This run uses the ASAP7 PDK with modified .lib files. The gates' delay, capacitance and power values were changed, so the results differ from those of the original ASAP7. The other PDK files (.lef, .gds, wire RC) are unchanged.

==> src/rtl/gin_pkg.sv <==
// gin_pkg
// Shared definitions for the global input network (GIN) multicast block:
//   - gin_state_e          : delivery FSM state encoding (S_IDLE, S_DELIVER)
//   - DEFAULT_XBUS_NUMS    : default number of X-buses (PE rows)
//   - DEFAULT_PE_NUMS      : default number of PEs per X-bus
//   - DEFAULT_ROW_LEN      : default width of the row tag
//   - DEFAULT_ID_LEN       : default width of the PE id tag
//   - GIN_WILDCARD         : all-ones tag, truncated to the tag width where used;
//                            only acts as a wildcard when GIN_BROADCAST_EN is defined
package gin_pkg;

  typedef enum logic {
    S_IDLE    = 1'b0,
    S_DELIVER = 1'b1
  } gin_state_e;

  localparam int DEFAULT_XBUS_NUMS = 12;
  localparam int DEFAULT_PE_NUMS   = 14;
  localparam int DEFAULT_ROW_LEN   = 4;
  localparam int DEFAULT_ID_LEN    = 4;

  localparam logic [31:0] GIN_WILDCARD = 32'hFFFF_FFFF;

endpackage

==> src/rtl/gin_tag_match.sv <==
// gin_tag_match
// Combinational tag matcher. A PE is targeted when its X-bus row tag equals
// row_id and its own id tag equals col_id.
// Optional feature macro: GIN_BROADCAST_EN. When defined, an all-ones row_id
// matches every row and an all-ones col_id matches every PE id within a
// matching row. When undefined, all-ones is compared literally.
// Ports:
//   row_tag  in  XBUS_NUMS x ROW_LEN          per-row tag (index x)
//   id_tag   in  XBUS_NUMS*PE_NUMS x ID_LEN   per-PE id tag (index x*PE_NUMS+p)
//   row_id   in  ROW_LEN                      destination row tag
//   col_id   in  ID_LEN                       destination PE id tag
//   mask     out XBUS_NUMS*PE_NUMS            one bit per targeted PE
module gin_tag_match
  import gin_pkg::*;
#(
  parameter int XBUS_NUMS = DEFAULT_XBUS_NUMS,
  parameter int PE_NUMS   = DEFAULT_PE_NUMS,
  parameter int ROW_LEN   = DEFAULT_ROW_LEN,
  parameter int ID_LEN    = DEFAULT_ID_LEN
) (
  input  logic [XBUS_NUMS-1:0][ROW_LEN-1:0]       row_tag,
  input  logic [XBUS_NUMS*PE_NUMS-1:0][ID_LEN-1:0] id_tag,
  input  logic [ROW_LEN-1:0]                      row_id,
  input  logic [ID_LEN-1:0]                       col_id,
  output logic [XBUS_NUMS*PE_NUMS-1:0]            mask
);

  logic row_any;
  logic col_any;

`ifdef GIN_BROADCAST_EN
  localparam logic [ROW_LEN-1:0] ROW_WILD = ROW_LEN'(GIN_WILDCARD);
  localparam logic [ID_LEN-1:0]  ID_WILD  = ID_LEN'(GIN_WILDCARD);

  assign row_any = (row_id == ROW_WILD);
  assign col_any = (col_id == ID_WILD);
`else
  assign row_any = 1'b0;
  assign col_any = 1'b0;
`endif

  always_comb begin
    mask = '0;
    for (int x = 0; x < XBUS_NUMS; x++) begin
      for (int p = 0; p < PE_NUMS; p++) begin
        mask[x*PE_NUMS+p] = (row_any || (row_tag[x] == row_id)) &&
                            (col_any || (id_tag[x*PE_NUMS+p] == col_id));
      end
    end
  end

endmodule

==> src/rtl/gin_multicast.sv <==
// gin_multicast
// Global input network for one operand stream of the PE array. Accepts tagged
// words from the controller and multicasts each one to every PE whose scan-
// configured row tag and id tag match; ready returns only after every
// targeted PE has taken the word. A word matching no PE is dropped and
// reported with a one-cycle no_target pulse.
// Optional feature macro: GIN_BROADCAST_EN (wildcard all-ones tags, handled
// inside gin_tag_match).
// Ports:
//   clk        in  1                  clock
//   rst        in  1                  asynchronous active-low reset
//   set_row    in  1                  shift scan_in low bits into the row-tag chain
//   set_id     in  1                  shift scan_in low bits into the id-tag chain
//   scan_in    in  DATA_WIDTH         scan word (only low tag bits used)
//   enable     in  1                  controller word valid
//   ready      out 1                  block can accept a word
//   row_id     in  ROW_LEN            destination row tag
//   col_id     in  ID_LEN             destination PE id tag
//   data_in    in  DATA_WIDTH         payload
//   pe_valid   out XBUS_NUMS*PE_NUMS  per-PE valid, bit x*PE_NUMS+p
//   pe_ready   in  XBUS_NUMS*PE_NUMS  per-PE ready
//   pe_data    out DATA_WIDTH         payload broadcast to all PEs
//   no_target  out 1                  pulse: accepted word matched no PE
module gin_multicast
  import gin_pkg::*;
#(
  parameter int XBUS_NUMS  = DEFAULT_XBUS_NUMS,
  parameter int PE_NUMS    = DEFAULT_PE_NUMS,
  parameter int ROW_LEN    = DEFAULT_ROW_LEN,
  parameter int ID_LEN     = DEFAULT_ID_LEN,
  parameter int DATA_WIDTH = 32
) (
  input  logic                         clk,
  input  logic                         rst,
  input  logic                         set_row,
  input  logic                         set_id,
  input  logic [DATA_WIDTH-1:0]        scan_in,
  input  logic                         enable,
  output logic                         ready,
  input  logic [ROW_LEN-1:0]           row_id,
  input  logic [ID_LEN-1:0]            col_id,
  input  logic [DATA_WIDTH-1:0]        data_in,
  output logic [XBUS_NUMS*PE_NUMS-1:0] pe_valid,
  input  logic [XBUS_NUMS*PE_NUMS-1:0] pe_ready,
  output logic [DATA_WIDTH-1:0]        pe_data,
  output logic                         no_target
);

  localparam int NUM_PE = XBUS_NUMS * PE_NUMS;

  gin_state_e state_q, state_d;

  logic [XBUS_NUMS-1:0][ROW_LEN-1:0] row_tag_q, row_tag_d;
  logic [NUM_PE-1:0][ID_LEN-1:0]     id_tag_q, id_tag_d;

  logic [NUM_PE-1:0]     mask_q, mask_d;
  logic [NUM_PE-1:0]     done_q, done_d;
  logic [DATA_WIDTH-1:0] pe_data_q, pe_data_d;
  logic                  no_target_q, no_target_d;

  logic [NUM_PE-1:0] match_mask;
  logic [NUM_PE-1:0] accepted;

  // Only the low tag bits of the scan word are stored.
  logic unused_scan_bits;
  assign unused_scan_bits = ^scan_in;

  gin_tag_match #(
    .XBUS_NUMS (XBUS_NUMS),
    .PE_NUMS   (PE_NUMS),
    .ROW_LEN   (ROW_LEN),
    .ID_LEN    (ID_LEN)
  ) u_tag_match (
    .row_tag (row_tag_q),
    .id_tag  (id_tag_q),
    .row_id  (row_id),
    .col_id  (col_id),
    .mask    (match_mask)
  );

  // Both outputs come straight from registers, so enable never reaches ready
  // combinationally.
  assign ready     = (state_q == S_IDLE);
  assign pe_valid  = (state_q == S_DELIVER) ? (mask_q & ~done_q) : '0;
  assign pe_data   = pe_data_q;
  assign no_target = no_target_q;

  // Scan chains: new word enters at the top entry, everything moves down one,
  // so the first word written ends up in entry 0 after a full chain of shifts.
  always_comb begin
    row_tag_d = row_tag_q;
    id_tag_d  = id_tag_q;
    if (set_row) begin
      row_tag_d = {scan_in[ROW_LEN-1:0], row_tag_q[XBUS_NUMS-1:1]};
    end
    if (set_id) begin
      id_tag_d = {scan_in[ID_LEN-1:0], id_tag_q[NUM_PE-1:1]};
    end
  end

  // Delivery FSM. The target mask is frozen at accept so later scan shifts
  // cannot redirect a word already in flight.
  always_comb begin
    state_d     = state_q;
    mask_d      = mask_q;
    done_d      = done_q;
    pe_data_d   = pe_data_q;
    no_target_d = 1'b0;
    accepted    = pe_valid & pe_ready;
    case (state_q)
      S_IDLE: begin
        if (enable) begin
          pe_data_d = data_in;
          mask_d    = match_mask;
          done_d    = '0;
          if (|match_mask) begin
            state_d = S_DELIVER;
          end else begin
            no_target_d = 1'b1;
          end
        end
      end
      S_DELIVER: begin
        done_d = done_q | accepted;
        if (done_d == mask_q) begin
          state_d = S_IDLE;
        end
      end
      default: state_d = S_IDLE;
    endcase
  end

  always_ff @(posedge clk or negedge rst) begin
    if (!rst) begin
      state_q     <= S_IDLE;
      row_tag_q   <= '0;
      id_tag_q    <= '0;
      mask_q      <= '0;
      done_q      <= '0;
      pe_data_q   <= '0;
      no_target_q <= 1'b0;
    end else begin
      state_q     <= state_d;
      row_tag_q   <= row_tag_d;
      id_tag_q    <= id_tag_d;
      mask_q      <= mask_d;
      done_q      <= done_d;
      pe_data_q   <= pe_data_d;
      no_target_q <= no_target_d;
    end
  end

endmodule
==> config.mk <==
export PLATFORM = asap7
export DESIGN_NAME = gin_multicast
export DESIGN_NICKNAME = d
export VERILOG_FILES = /design/src/rtl/gin_pkg.sv /design/src/rtl/gin_tag_match.sv /design/src/rtl/gin_multicast.sv
export SDC_FILE = /design/constraint.sdc
export NUM_CORES = 2
export LEC_CHECK = 0
export BC_NLDM_LIB_FILES = /design/modified/asap7sc7p5t_AO_RVT_FF_nldm_211120.lib /design/modified/asap7sc7p5t_INVBUF_RVT_FF_nldm_220122.lib /design/modified/asap7sc7p5t_OA_RVT_FF_nldm_211120.lib /design/modified/asap7sc7p5t_SIMPLE_RVT_FF_nldm_211120.lib /design/modified/asap7sc7p5t_SEQ_RVT_FF_nldm_220123.lib
export BUFFER_PORTS_ARGS = -buffer_cell BUFx2_ASAP7_75t_R
export CORE_MARGIN = 1
export CORE_UTILIZATION = 45
export CORNER = BC
export CTS_BUF_LIST = BUFx2_ASAP7_75t_R BUFx4_ASAP7_75t_R BUFx8_ASAP7_75t_R
export DETAILED_ROUTE_END_ITERATION = 8
export SYNTH_ARGS = -nofsm -noshare
export SYNTH_HDL_FRONTEND = slang
export SYNTH_SLANG_ARGS = --single-unit
==> constraint.sdc <==
# times in ps, capacitances in fF
create_clock -name clk -period 566 [get_ports clk]
set_input_delay 84.9 -clock clk [delete_from_list [all_inputs] [get_ports clk]]
set_output_delay 84.9 -clock clk [all_outputs]
set_load 10 [all_outputs]
==> asap7_excerpts/config.mk <==
# Some lines of asap7/config.mk
# The design's config.mk overrides what is set with ?=.
export DONT_USE_CELLS          = *x1p*_ASAP7* *xp*_ASAP7*
export DONT_USE_CELLS          += SDF* ICG*
export MIN_ROUTING_LAYER       ?= M2
export MIN_CLK_ROUTING_LAYER   ?= M4
export MAX_ROUTING_LAYER       ?= M7
==> asap7_excerpts/tech.lef <==
# Some lines of asap7/lef/asap7_tech_1x_201209.lef
LAYER M2
  TYPE ROUTING ;
  DIRECTION HORIZONTAL ;
  WIDTH 0.018 ;
  PITCH 0.045 0.036 ;
END M2
LAYER M3
  TYPE ROUTING ;
  DIRECTION VERTICAL ;
  PITCH 0.036 ;
  WIDTH 0.018 ;
END M3
LAYER M4
  TYPE ROUTING ;
  DIRECTION HORIZONTAL ;
  PITCH 0.048 ;
  WIDTH 0.024 ;
END M4
LAYER M5
  TYPE ROUTING ;
  DIRECTION VERTICAL ;
  PITCH 0.048 ;
  WIDTH 0.024 ;
END M5
LAYER M6
  TYPE ROUTING ;
  DIRECTION HORIZONTAL ;
  PITCH 0.064 ;
  WIDTH 0.032 ;
END M6
LAYER M7
  TYPE ROUTING ;
  DIRECTION VERTICAL ;
  PITCH 0.064 ;
  WIDTH 0.032 ;
  TYPE ROUTING ;
  DIRECTION VERTICAL ;
END M7
# Some lines of asap7/lef/asap7sc7p5t_28_R_1x_220121a.lef
SITE asap7sc7p5t
  CLASS CORE ;
  SIZE 0.054 BY 0.270 ;
END asap7sc7p5t
==> asap7_excerpts/setRC.tcl <==
# Some lines of asap7/setRC.tcl
# kohm/um and fF/um, for estimates until the routed wires are extracted.
set_layer_rc -layer M2 -resistance 4.62311E-02 -capacitance 1.84542E-01
set_layer_rc -layer M3 -resistance 3.63251E-02 -capacitance 1.53955E-01
set_layer_rc -layer M4 -resistance 2.03083E-02 -capacitance 1.89434E-01
set_layer_rc -layer M5 -resistance 1.93005E-02 -capacitance 1.71593E-01
set_layer_rc -layer M6 -resistance 1.18619E-02 -capacitance 1.76146E-01
set_layer_rc -layer M7 -resistance 1.25311E-02 -capacitance 1.47030E-01
set_wire_rc -signal -resistance 3.23151E-02 -capacitance 1.73323E-01
set_wire_rc -clock -resistance 5.13971E-02 -capacitance 1.44549E-01
==> asap7_excerpts/modified/cells.lib <==
/* Modified .lib (not the original ASAP7 values) */
/* An excerpt, not the whole library; the values are the modified ones that the flow read. It holds,
   for a selection of cell families, the type with the most instances after synthesis. Some cells of
   the worst setup path after synthesis are included. Some of that path's arcs have their delay
   table, with only the index points near the path's slews and loads. The other tables are samples,
   cut to their first index points. All files have the units and conditions of the first. Everything
   else is left out. */
/* /design/modified/asap7sc7p5t_AO_RVT_FF_nldm_211120.lib (modified) */
library (asap7sc7p5t_AO_RVT_FF_nldm_211120) {
  delay_model : table_lookup;
  capacitive_load_unit (1,ff);
  leakage_power_unit : "1pW";
  time_unit : "1ps";
  voltage_unit : "1V";
  input_threshold_pct_fall : 50;
  input_threshold_pct_rise : 50;
  nom_voltage : 0.77;
  output_threshold_pct_fall : 50;
  output_threshold_pct_rise : 50;
  slew_lower_threshold_pct_fall : 10;
  slew_lower_threshold_pct_rise : 10;
  slew_upper_threshold_pct_fall : 90;
  slew_upper_threshold_pct_rise : 90;
  lu_table_template (delay_template_7x7_x1) {
    variable_1 : input_net_transition;
    variable_2 : total_output_net_capacitance;
  }
  cell (AO22x1_ASAP7_75t_R) {
    area : 0.13122;
    leakage_power () {
      value : 132.255;
    }
    pin (Y) {
      direction : output;
      function : "(A1 * A2) + (B1 * B2)";
      max_capacitance : 46.08;
      timing () {
        related_pin : "A1";
        timing_sense : positive_unate;
        timing_type : combinational;
        cell_rise (delay_template_7x7_x1) {
          index_1 ("5, 10, 20");
          index_2 ("0.72, 1.44");
          values ( \
            "12.315, 14.2843", \
            "13.0781, 15.0448", \
            "14.5199, 16.4958" \
          );
        }
      }
    }
    pin (A1) {
      direction : input;
      capacitance : 0.431726;
    }
    pin (A2) {
      direction : input;
      capacitance : 0.469137;
    }
    pin (B1) {
      direction : input;
      capacitance : 0.457065;
    }
    pin (B2) {
      direction : input;
      capacitance : 0.484774;
    }
  }
}
/* /design/modified/asap7sc7p5t_INVBUF_RVT_FF_nldm_220122.lib (modified) */
library (asap7sc7p5t_INVBUF_RVT_FF_nldm_211120) {
  lu_table_template (delay_template_7x7_x1) {
    variable_1 : input_net_transition;
    variable_2 : total_output_net_capacitance;
  }
  cell (BUFx2_ASAP7_75t_R) {
    area : 0.0729;
    leakage_power () {
      value : 195.702;
    }
    pin (Y) {
      direction : output;
      function : "A";
      max_capacitance : 92.16;
      timing () {
        related_pin : "A";
        timing_sense : positive_unate;
        timing_type : combinational;
        cell_rise (delay_template_7x7_x1) {
          index_1 ("5, 10, 20, 40, 80");
          index_2 ("2.88, 5.76, 11.52");
          values ( \
            "13.3283, 16.9373, 23.7661", \
            "14.6801, 18.2912, 25.1188", \
            "17.0722, 20.6742, 27.5008", \
            "20.4019, 24.0158, 30.9075", \
            "24.7293, 28.4277, 35.2684" \
          );
        }
        cell_fall (delay_template_7x7_x1) {
          index_1 ("20, 40, 80");
          index_2 ("2.88, 5.76, 11.52");
          values ( \
            "17.9339, 21.2681, 27.3381", \
            "22.2317, 25.6796, 31.8293", \
            "28.2198, 31.7626, 38.0826" \
          );
        }
      }
    }
    pin (A) {
      direction : input;
      capacitance : 0.577042;
    }
  }
  cell (INVx1_ASAP7_75t_R) {
    area : 0.04374;
    leakage_power () {
      value : 57.0784;
    }
    pin (Y) {
      direction : output;
      function : "!A";
      max_capacitance : 46.08;
      timing () {
        related_pin : "A";
        timing_sense : negative_unate;
        timing_type : combinational;
        cell_rise (delay_template_7x7_x1) {
          index_1 ("10, 20");
          index_2 ("2.88, 5.76");
          values ( \
            "8.81174, 14.1315", \
            "11.252, 16.5745" \
          );
        }
      }
    }
    pin (A) {
      direction : input;
      capacitance : 0.656367;
    }
  }
}
/* /design/modified/asap7sc7p5t_OA_RVT_FF_nldm_211120.lib (modified) */
library (asap7sc7p5t_OA_RVT_FF_nldm_211120) {
  lu_table_template (delay_template_7x7_x1) {
    variable_1 : input_net_transition;
    variable_2 : total_output_net_capacitance;
  }
  power_lut_template (power_template_7x7_x1) {
    variable_1 : input_transition_time;
    variable_2 : total_output_net_capacitance;
  }
  cell (OA21x2_ASAP7_75t_R) {
    area : 0.10206;
    leakage_power () {
      value : 219.027;
    }
    pin (Y) {
      direction : output;
      function : "(A1 * B) + (A2 * B)";
      max_capacitance : 92.16;
      timing () {
        related_pin : "A1";
        timing_sense : positive_unate;
        timing_type : combinational;
        cell_rise (delay_template_7x7_x1) {
          index_1 ("5, 10, 20");
          index_2 ("1.44, 2.88");
          values ( \
            "10.5727, 12.2833", \
            "11.5606, 13.2716", \
            "13.4547, 15.1481" \
          );
        }
      }
      internal_power () {
        related_pin : "B";
        when : "(!A1 * A2)";
        rise_power (power_template_7x7_x1) {
          index_1 ("5, 10");
          index_2 ("1.44, 2.88, 5.76");
          values ( \
            "0.249843, 0.261405, 0.274289", \
            "0.243054, 0.253849, 0.267418" \
          );
        }
      }
    }
    pin (A1) {
      direction : input;
      capacitance : 0.513236;
    }
    pin (A2) {
      direction : input;
      capacitance : 0.538247;
    }
    pin (B) {
      direction : input;
      capacitance : 0.528146;
    }
  }
}
/* /design/modified/asap7sc7p5t_SIMPLE_RVT_FF_nldm_211120.lib (modified) */
library (asap7sc7p5t_SIMPLE_RVT_FF_nldm_250407) {
  lu_table_template (delay_template_7x7) {
    variable_1 : input_net_transition;
    variable_2 : total_output_net_capacitance;
  }
  power_lut_template (power_template_7x7) {
    variable_1 : input_transition_time;
    variable_2 : total_output_net_capacitance;
  }
  cell (AND3x1_ASAP7_75t_R) {
    area : 0.08748;
    cell_leakage_power : 118.003;
    leakage_power () {
      value : 118.003;
    }
    pin (Y) {
      direction : output;
      function : "(A * B * C)";
      max_capacitance : 46.08;
      timing () {
        related_pin : "A";
        timing_sense : positive_unate;
        timing_type : combinational;
        cell_rise (delay_template_7x7) {
          index_1 ("5, 10, 20");
          index_2 ("0.72, 1.44");
          values ( \
            "10.743, 12.4891", \
            "11.5995, 13.3358", \
            "13.2972, 15.0426" \
          );
        }
      }
    }
    pin (A) {
      direction : input;
      capacitance : 0.463859;
    }
    pin (B) {
      direction : input;
      capacitance : 0.434837;
    }
    pin (C) {
      direction : input;
      capacitance : 0.458246;
    }
  }
  cell (NAND2x1_ASAP7_75t_R) {
    area : 0.08748;
    cell_leakage_power : 98.5808;
    leakage_power () {
      value : 98.5808;
    }
    pin (Y) {
      direction : output;
      function : "(!A) + (!B)";
      max_capacitance : 46.08;
      timing () {
        related_pin : "A";
        timing_sense : negative_unate;
        timing_type : combinational;
        cell_rise (delay_template_7x7) {
          index_1 ("5, 10");
          index_2 ("0.72, 1.44, 2.88");
          values ( \
            "5.42846, 6.83004, 9.55451", \
            "6.57579, 7.98574, 10.7288" \
          );
        }
      }
    }
    pin (A) {
      direction : input;
      capacitance : 1.07898;
    }
    pin (B) {
      direction : input;
      capacitance : 1.08055;
    }
  }
  cell (NOR2x1_ASAP7_75t_R) {
    area : 0.08748;
    cell_leakage_power : 112.389;
    leakage_power () {
      value : 112.389;
    }
    pin (Y) {
      direction : output;
      function : "(!A * !B)";
      max_capacitance : 46.08;
      timing () {
        related_pin : "A";
        timing_sense : negative_unate;
        timing_type : combinational;
        cell_rise (delay_template_7x7) {
          index_1 ("5, 10, 20");
          index_2 ("0.72, 1.44");
          values ( \
            "5.07968, 6.49394", \
            "5.9921, 7.4515", \
            "7.16759, 8.9076" \
          );
        }
      }
    }
    pin (A) {
      direction : input;
      capacitance : 1.05676;
    }
    pin (B) {
      direction : input;
      capacitance : 1.07106;
    }
  }
  cell (OR4x1_ASAP7_75t_R) {
    area : 0.10206;
    cell_leakage_power : 108.581;
    leakage_power () {
      value : 108.581;
    }
    pin (Y) {
      direction : output;
      function : "(A) + (B) + (C) + (D)";
      max_capacitance : 46.08;
      timing () {
        related_pin : "A";
        timing_sense : positive_unate;
        timing_type : combinational;
        cell_rise (delay_template_7x7) {
          index_1 ("5, 10, 20");
          index_2 ("0.72, 1.44, 2.88");
          values ( \
            "6.7463, 8.13923, 10.7516", \
            "7.71023, 9.10483, 11.7248", \
            "9.03897, 10.4614, 13.1037" \
          );
        }
      }
    }
    pin (A) {
      direction : input;
      capacitance : 0.551821;
    }
    pin (B) {
      direction : input;
      capacitance : 0.515462;
    }
    pin (C) {
      direction : input;
      capacitance : 0.514361;
    }
    pin (D) {
      direction : input;
      capacitance : 0.529572;
    }
  }
  cell (TIEHIx1_ASAP7_75t_R) {
    area : 0.04374;
    cell_leakage_power : 1.13295;
    leakage_power () {
      value : 1.13295;
    }
    pin (H) {
      direction : output;
      function : "1";
    }
  }
  cell (XOR2x2_ASAP7_75t_R) {
    area : 0.16038;
    cell_leakage_power : 276.01;
    leakage_power () {
      value : 276.01;
    }
    pin (Y) {
      direction : output;
      function : "(A * !B) + (!A * B)";
      max_capacitance : 92.16;
      timing () {
        related_pin : "A";
        timing_sense : non_unate;
        timing_type : combinational;
        cell_rise (delay_template_7x7) {
          index_1 ("5, 10");
          index_2 ("1.44, 2.88");
          values ( \
            "16.6643, 18.5294", \
            "17.7229, 19.5909" \
          );
        }
      }
      internal_power () {
        related_pin : "B";
        rise_power (power_template_7x7) {
          index_1 ("5, 10");
          index_2 ("1.44, 2.88");
          values ( \
            "1.07641, 1.08766", \
            "1.06622, 1.07974" \
          );
        }
      }
    }
    pin (A) {
      direction : input;
      capacitance : 0.707036;
    }
    pin (B) {
      direction : input;
      capacitance : 0.768035;
    }
  }
}
/* /design/modified/asap7sc7p5t_SEQ_RVT_FF_nldm_220123.lib (modified) */
library (asap7sc7p5t_SEQ_RVT_FF_nldm_220123) {
  lu_table_template (delay_template_7x7) {
    variable_1 : input_net_transition;
    variable_2 : total_output_net_capacitance;
  }
  power_lut_template (passive_power_template_7x1) {
    variable_1 : input_transition_time;
  }
  cell (DFFASRHQNx1_ASAP7_75t_R) {
    area : 0.37908;
    leakage_power () {
      value : 257.406;
    }
    pin (QN) {
      direction : output;
      function : "IQN";
      max_capacitance : 46.08;
      timing () {
        related_pin : "CLK";
        timing_sense : non_unate;
        timing_type : rising_edge;
        cell_fall (delay_template_7x7) {
          index_1 ("5, 10");
          index_2 ("5.76, 11.52");
          values ( \
            "59.2094, 75.522", \
            "60.8211, 77.1331" \
          );
        }
      }
    }
    pin (CLK) {
      direction : input;
      capacitance : 0.4629;
      internal_power () {
        when : "(!D * !RESETN * !SETN * !QN)";
        rise_power (passive_power_template_7x1) {
          index_1 ("5, 10");
          values ( \
            "0.34119, 0.336253" \
          );
        }
      }
    }
    pin (D) {
      direction : input;
      capacitance : 0.573555;
    }
    pin (RESETN) {
      direction : input;
      capacitance : 0.738676;
    }
    pin (SETN) {
      direction : input;
      capacitance : 1.0713;
    }
    ff (IQN,IQNN) {
      clear : "!SETN";
      clocked_on : "CLK";
      next_state : "!D";
      preset : "!RESETN";
    }
  }
}
(results with the modified .lib)
Use of the excerpt's cells after synthesis
{"cell": "DFFASRHQNx1", "count": 1090, "area_um2": 413.197}
{"cell": "INVx1", "count": 1084, "area_um2": 47.414}
{"cell": "NAND2x1", "count": 741, "area_um2": 64.823}
{"cell": "OA21x2", "count": 726, "area_um2": 74.096}
{"cell": "XOR2x2", "count": 720, "area_um2": 115.474}
{"cell": "BUFx2", "count": 437, "area_um2": 31.857}
{"cell": "AO22x1", "count": 262, "area_um2": 34.380}
{"cell": "AND3x1", "count": 229, "area_um2": 20.033}
{"cell": "OR4x1", "count": 68, "area_um2": 6.940}
{"cell": "NOR2x1", "count": 13, "area_um2": 1.137}
{"cell": "TIEHIx1", "count": 1, "area_um2": 0.044}
{"cell": "other types (25)", "count": 811, "area_um2": 86.474}
{"cell": "total", "count": 6182, "area_um2": 895.868}

Worst setup path after synthesis, arc by arc
OpenSTA, ideal clock, no wires.
{"block": "synth_launch", "path_kind": "register to output", "launch_clk_at_ps": 0.0}
{"cell": "DFFASRHQNx1", "arc": "CLK -> QN", "edges": "rise -> fall", "in_slew_ps": 0.0, "output_load_fF": 10.58, "arc_delay_ps": 71.2, "out_arrival_ps": 71.2}
{"cell": "BUFx2", "arc": "A -> Y", "edges": "fall -> fall", "in_slew_ps": 65.6, "output_load_fF": 5.47, "arc_delay_ps": 29.2, "out_arrival_ps": 100.5}
{"cell": "INVx1", "arc": "A -> Y", "edges": "fall -> rise", "in_slew_ps": 16.1, "output_load_fF": 5.12, "arc_delay_ps": 14.4, "out_arrival_ps": 114.9}
{"cell": "BUFx2", "arc": "A -> Y", "edges": "rise -> rise", "in_slew_ps": 23.1, "output_load_fF": 5.77, "arc_delay_ps": 21.2, "out_arrival_ps": 136.1}
{"cell": "BUFx2", "arc": "A -> Y", "edges": "rise -> rise", "in_slew_ps": 17.8, "output_load_fF": 4.63, "arc_delay_ps": 18.7, "out_arrival_ps": 154.8}
{"cell": "AND3x1", "arc": "A -> Y", "edges": "rise -> rise", "in_slew_ps": 14.9, "output_load_fF": 0.58, "arc_delay_ps": 12.1, "out_arrival_ps": 166.9}
{"cell": "BUFx2", "arc": "A -> Y", "edges": "rise -> rise", "in_slew_ps": 5.8, "output_load_fF": 10.46, "arc_delay_ps": 22.7, "out_arrival_ps": 189.6}
{"block": "synth_capture", "arrival_time_ps": 189.6, "required_time_ps": 481.1, "setup_slack_ps": 291.5}

(results with the modified .lib)
==> results.md <==
* Status: finished clean
* Area leader, netlist: DFFASRHQNx1
* Top-count cell post-synth: DFFASRHQNx1
* Gr usage total at 14.0%
* Final Slew Violations at 0
* Final Net Count at 7635
* Cells along the critical path: INVx2, BUFx16f, AND3x1, BUFx2
* Post-synthesis simple-gate area fraction at 14.8%
* XOR/XNOR share of the synthesized area at 12.9%
* Final Cycle Share at 65.9%
* Compound-gate portion of the synthesized area at 16.6%
* Largest cells by area after synthesis: DFFASRHQNx1 46%, XOR2x2 13%, OA21x2 8.3%, NAND2x1 7.2%, INVx1 5.3%
* Layout area overhead at 10.5%
* I/O pin cnt at 447
* Detailed Place HPWL at 19700 um
* DRC at 0
* Critical path's top delay family: buffers and inverters
* CTS Buffer Depth at 3
* H-tree depth at 4
* Setup TNS at 0 ps
* Clk_skew at 5.68 ps
* Num CTS Buffers at 132
* Multi-input logic area at 397 um^2
* Clock Latency Late Sink at 74 ps
* Reg2Reg Depth at 5
* Via density per instance at 7.91
* # fillers at 10.1k
* Register area at 413 um^2
* Cell-internal power at 5.21 mW
* Layout cell share with drive strength beyond 1 at 32.1%
* Mapped cell area at 896 um^2
* Endpoints failing hold at 0
* Hold depth at 2
* Hold-fix buffers at CTS at 0
* Max frequency at 2680 MHz
* RSZ-0062 raised after global routing: false
* Vias in the first global route at 52.2k
* Largest net degree at the start of global routing at 119
* Port Buffers at 418
* Combinational Power Share at 28.5%
* Routed WL per cell at 3.31 um
* Crit path max fanout at 75
* Syn avg cell area at 0.145 um^2
* Adder-cell share of the synthesized area at 0%
* Crit. End Element: output port
* CTS tree: done
* Final ANT Viol Nets at 0
* Total power at 7.74 mW
* Die Span Y at 46.6 um
* DR iter-0 viols at 1902
* Synth top area share at 46.1%
* Final min period at 373 ps
* Total of max-cap violations at 0
* Cells after Synth at 6182
* Via count at 62.5k
* Postcts setup bufs at 0
* Core area at 1970 um^2
* Worst-Margin Slew at 317 ps
* FF+latch count, synth at 1090
* Primary FF master, synth: DFFASRHQNx1
* Power per cell area at 7820 nW/um^2
* CTS clock-pin slew for the worst setup and hold paths at 11 ps
* Layout Cells excl Fill at 7898
* Distinct cell type count after synthesis at 36
* Register share of total power at 42.8%
* FFs w/ async S/R, synth at 100%
* CP Data Arrival Time at 288 ps
* Net Sw Power at 2.53 mW
* Sequential share of the synthesized area at 46.1%
* Top post-synthesis cells by count: 1090 x DFFASRHQNx1, 1084 x INVx1, 741 x NAND2x1
* Clock power frac at 28.8%
* First-pass GRT wire length at 36000 um
* Critical path class: flop to output port
* Pleak at 959 nW
* Final WL at 26100 um
* Largest family of logic cells by synthesized area: compound AO/OA/AOI/OAI gates
* Sink Count at 1090
* CP max-delay cell: DFFASRHQNx1
* Worst path max stage delay at 47 ps
* Worst vdd ir at 3.31 mV
* Post-cts resize count at 0
* DRT Pass-1 Iters at 5
* GRT Residual Overflow at 0
* Die Wd at 46.6 um
* DIE AREA at 2170 um^2
* Sum of buffers and inverters on the critical path at 3
* Final Setup Violations at 0
* Antenna diode count at 0
* Startpoint types: flop
* Worst min-delay path class: primary input to flop
* Yosys Warn Count at 1
* Instance count on the critical path at 4
* CP required at 481 ps
* Starting Density at 45.4%
* Final Wtd Congestion at 0.684
* Dpl cells at 7667
* Row count at 164
* Root Buffer: BUFx8
* Hold_ws at 19.7 ps
* Switching portion of total power at 32.6%
* Slew headroom at 0.806%
worst reg2reg max path: stages, from the launching register on:
cell and delay [ps]:
DFFASRHQNx1 47, BUFx3 28, NAND2x2 98, BUFx3 116, AND2x2 36, AO21x1 10
power by group through the flow:
| stage | combinational [mW] | clock (mW) | sequential (mW) |
|---|---|---|---|
| detailed placement | 2.17 | 0 | 3.35 |
| global placement | 2.15 | 0 | 3.35 |
| global route | 2.28 | 2.34 | 3.34 |
| floorplan | 1.88 | 0 | 3.30 |
| finish | 2.20 | 2.23 | 3.31 |
| CTS | 2.18 | 2.24 | 3.31 |
metrics by stage:
stage	worst slack (ps)	util [%]	cell area [um^2]
finish	193	50.2	990
CTS	211	50.2	990
global route	198	50.2	990
floorplan	291	-	944
global placement	221	48.4	955
detailed placement	224	48.4	956
final cells by class:
type,instances,area share (%)
Clock buffer,199,3.21
Clock inverter,32,0.252
Inverter,1084,4.79
Multi-Input combinational cell,3510,40.1
Sequential cell,1090,41.7
Tap cell,411,1.21
Tie cell,1090,4.82
Timing Repair Buffer,482,3.88
cell usage in the layout, fill, tap and decap left out, types with 3 or more instances in the layout:
| cell type | Yosys | final |
|---|---|---|
| INVx2 | 0 | 19 |
| NOR2x1 | 13 | 13 |
| AND4x1 | 62 | 62 |
| INVx3 | 0 | 7 |
| INVx1 | 1084 | 1083 |
| AO32x1 | 6 | 6 |
| AOI221x1 | 5 | 5 |
| OA21x2 | 726 | 726 |
| BUFx6f | 16 | 27 |
| BUFx3 | 37 | 39 |
| AND5x1 | 146 | 146 |
| BUFx2 | 437 | 442 |
| NAND2x1 | 741 | 740 |
| AND4x2 | 3 | 3 |
| AO22x1 | 262 | 262 |
| OA211x2 | 8 | 8 |
| INVx5 | 0 | 4 |
| OA33x2 | 77 | 77 |
| XOR2x2 | 720 | 720 |
| AOI22x1 | 6 | 6 |
| DFFASRHQNx1 | 1090 | 1090 |
| AO21x1 | 216 | 216 |
| OAI21x1 | 7 | 7 |
| AND2x2 | 154 | 154 |
| BUFx8 | 0 | 171 |
| OR3x1 | 6 | 6 |
| NOR3x1 | 3 | 3 |
| AND3x1 | 229 | 229 |
| TIEHIx1 | 1 | 1090 |
| OR5x1 | 9 | 9 |
| OR4x1 | 68 | 68 |
| AO221x1 | 34 | 34 |
metal layers:
| layer | track usage, % | vias up | routed length (um) | share of wire (%) |
|---|---|---|---|---|
| M1 | - | 21300 | - | - |
| M2 | 32.2 | 35800 | 9110 | 35 |
| M3 | 26.7 | 4815 | 12000 | 46 |
| M4 | 6.49 | 528 | 3930 | 15 |
| M5 | 3.69 | 20 | 989 | 3.8 |
| M6 | 0.163 | 10 | 36 | 0.14 |
| M7 | 0.125 | - | 27 | 0.10 |
cells by family (layout without fill, tap and decap cells):
kind of cell | Yosys count | count (layout)
other | 1 | 1090
DFF | 1090 | 1090
AOI/OAI and AO/OA | 1353 | 1353
and+or+nand+nor | 1437 | 1437
buffers and inverters | 1581 | 1797
xor gates and xnor gates | 720 | 720
worst paths after layout:
kind	endpoint	from	slack (ps)
max in group asynchronous	done_q[38]$_DFFE_PN0P_	rst	322
setup / recovery	pe_valid[56]	state_q$_DFF_PN0_	193
setup reg to reg	mask_q[99]$_DFFE_PN0P_	state_q$_DFF_PN0_	213
min in group asynchronous	id_tag_q[649]$_DFFE_PN0P_	rst	23
hold / removal	done_q[156]$_DFFE_PN0P_	pe_ready[156]	20
hold reg to reg	id_tag_q[650]$_DFFE_PN0P_	id_tag_q[654]$_DFFE_PN0P_	41
registers in the layout, indices dropped and copies added (netlist names):
| name | count |
|---|---|
| no_target | 1 |
| row_tag_q | 48 |
| pe_data | 32 |
| done_q | 168 |
| mask_q | 168 |
| id_tag_q | 672 |
| state_q | 1 |
(Power assumes the default switching activity.)
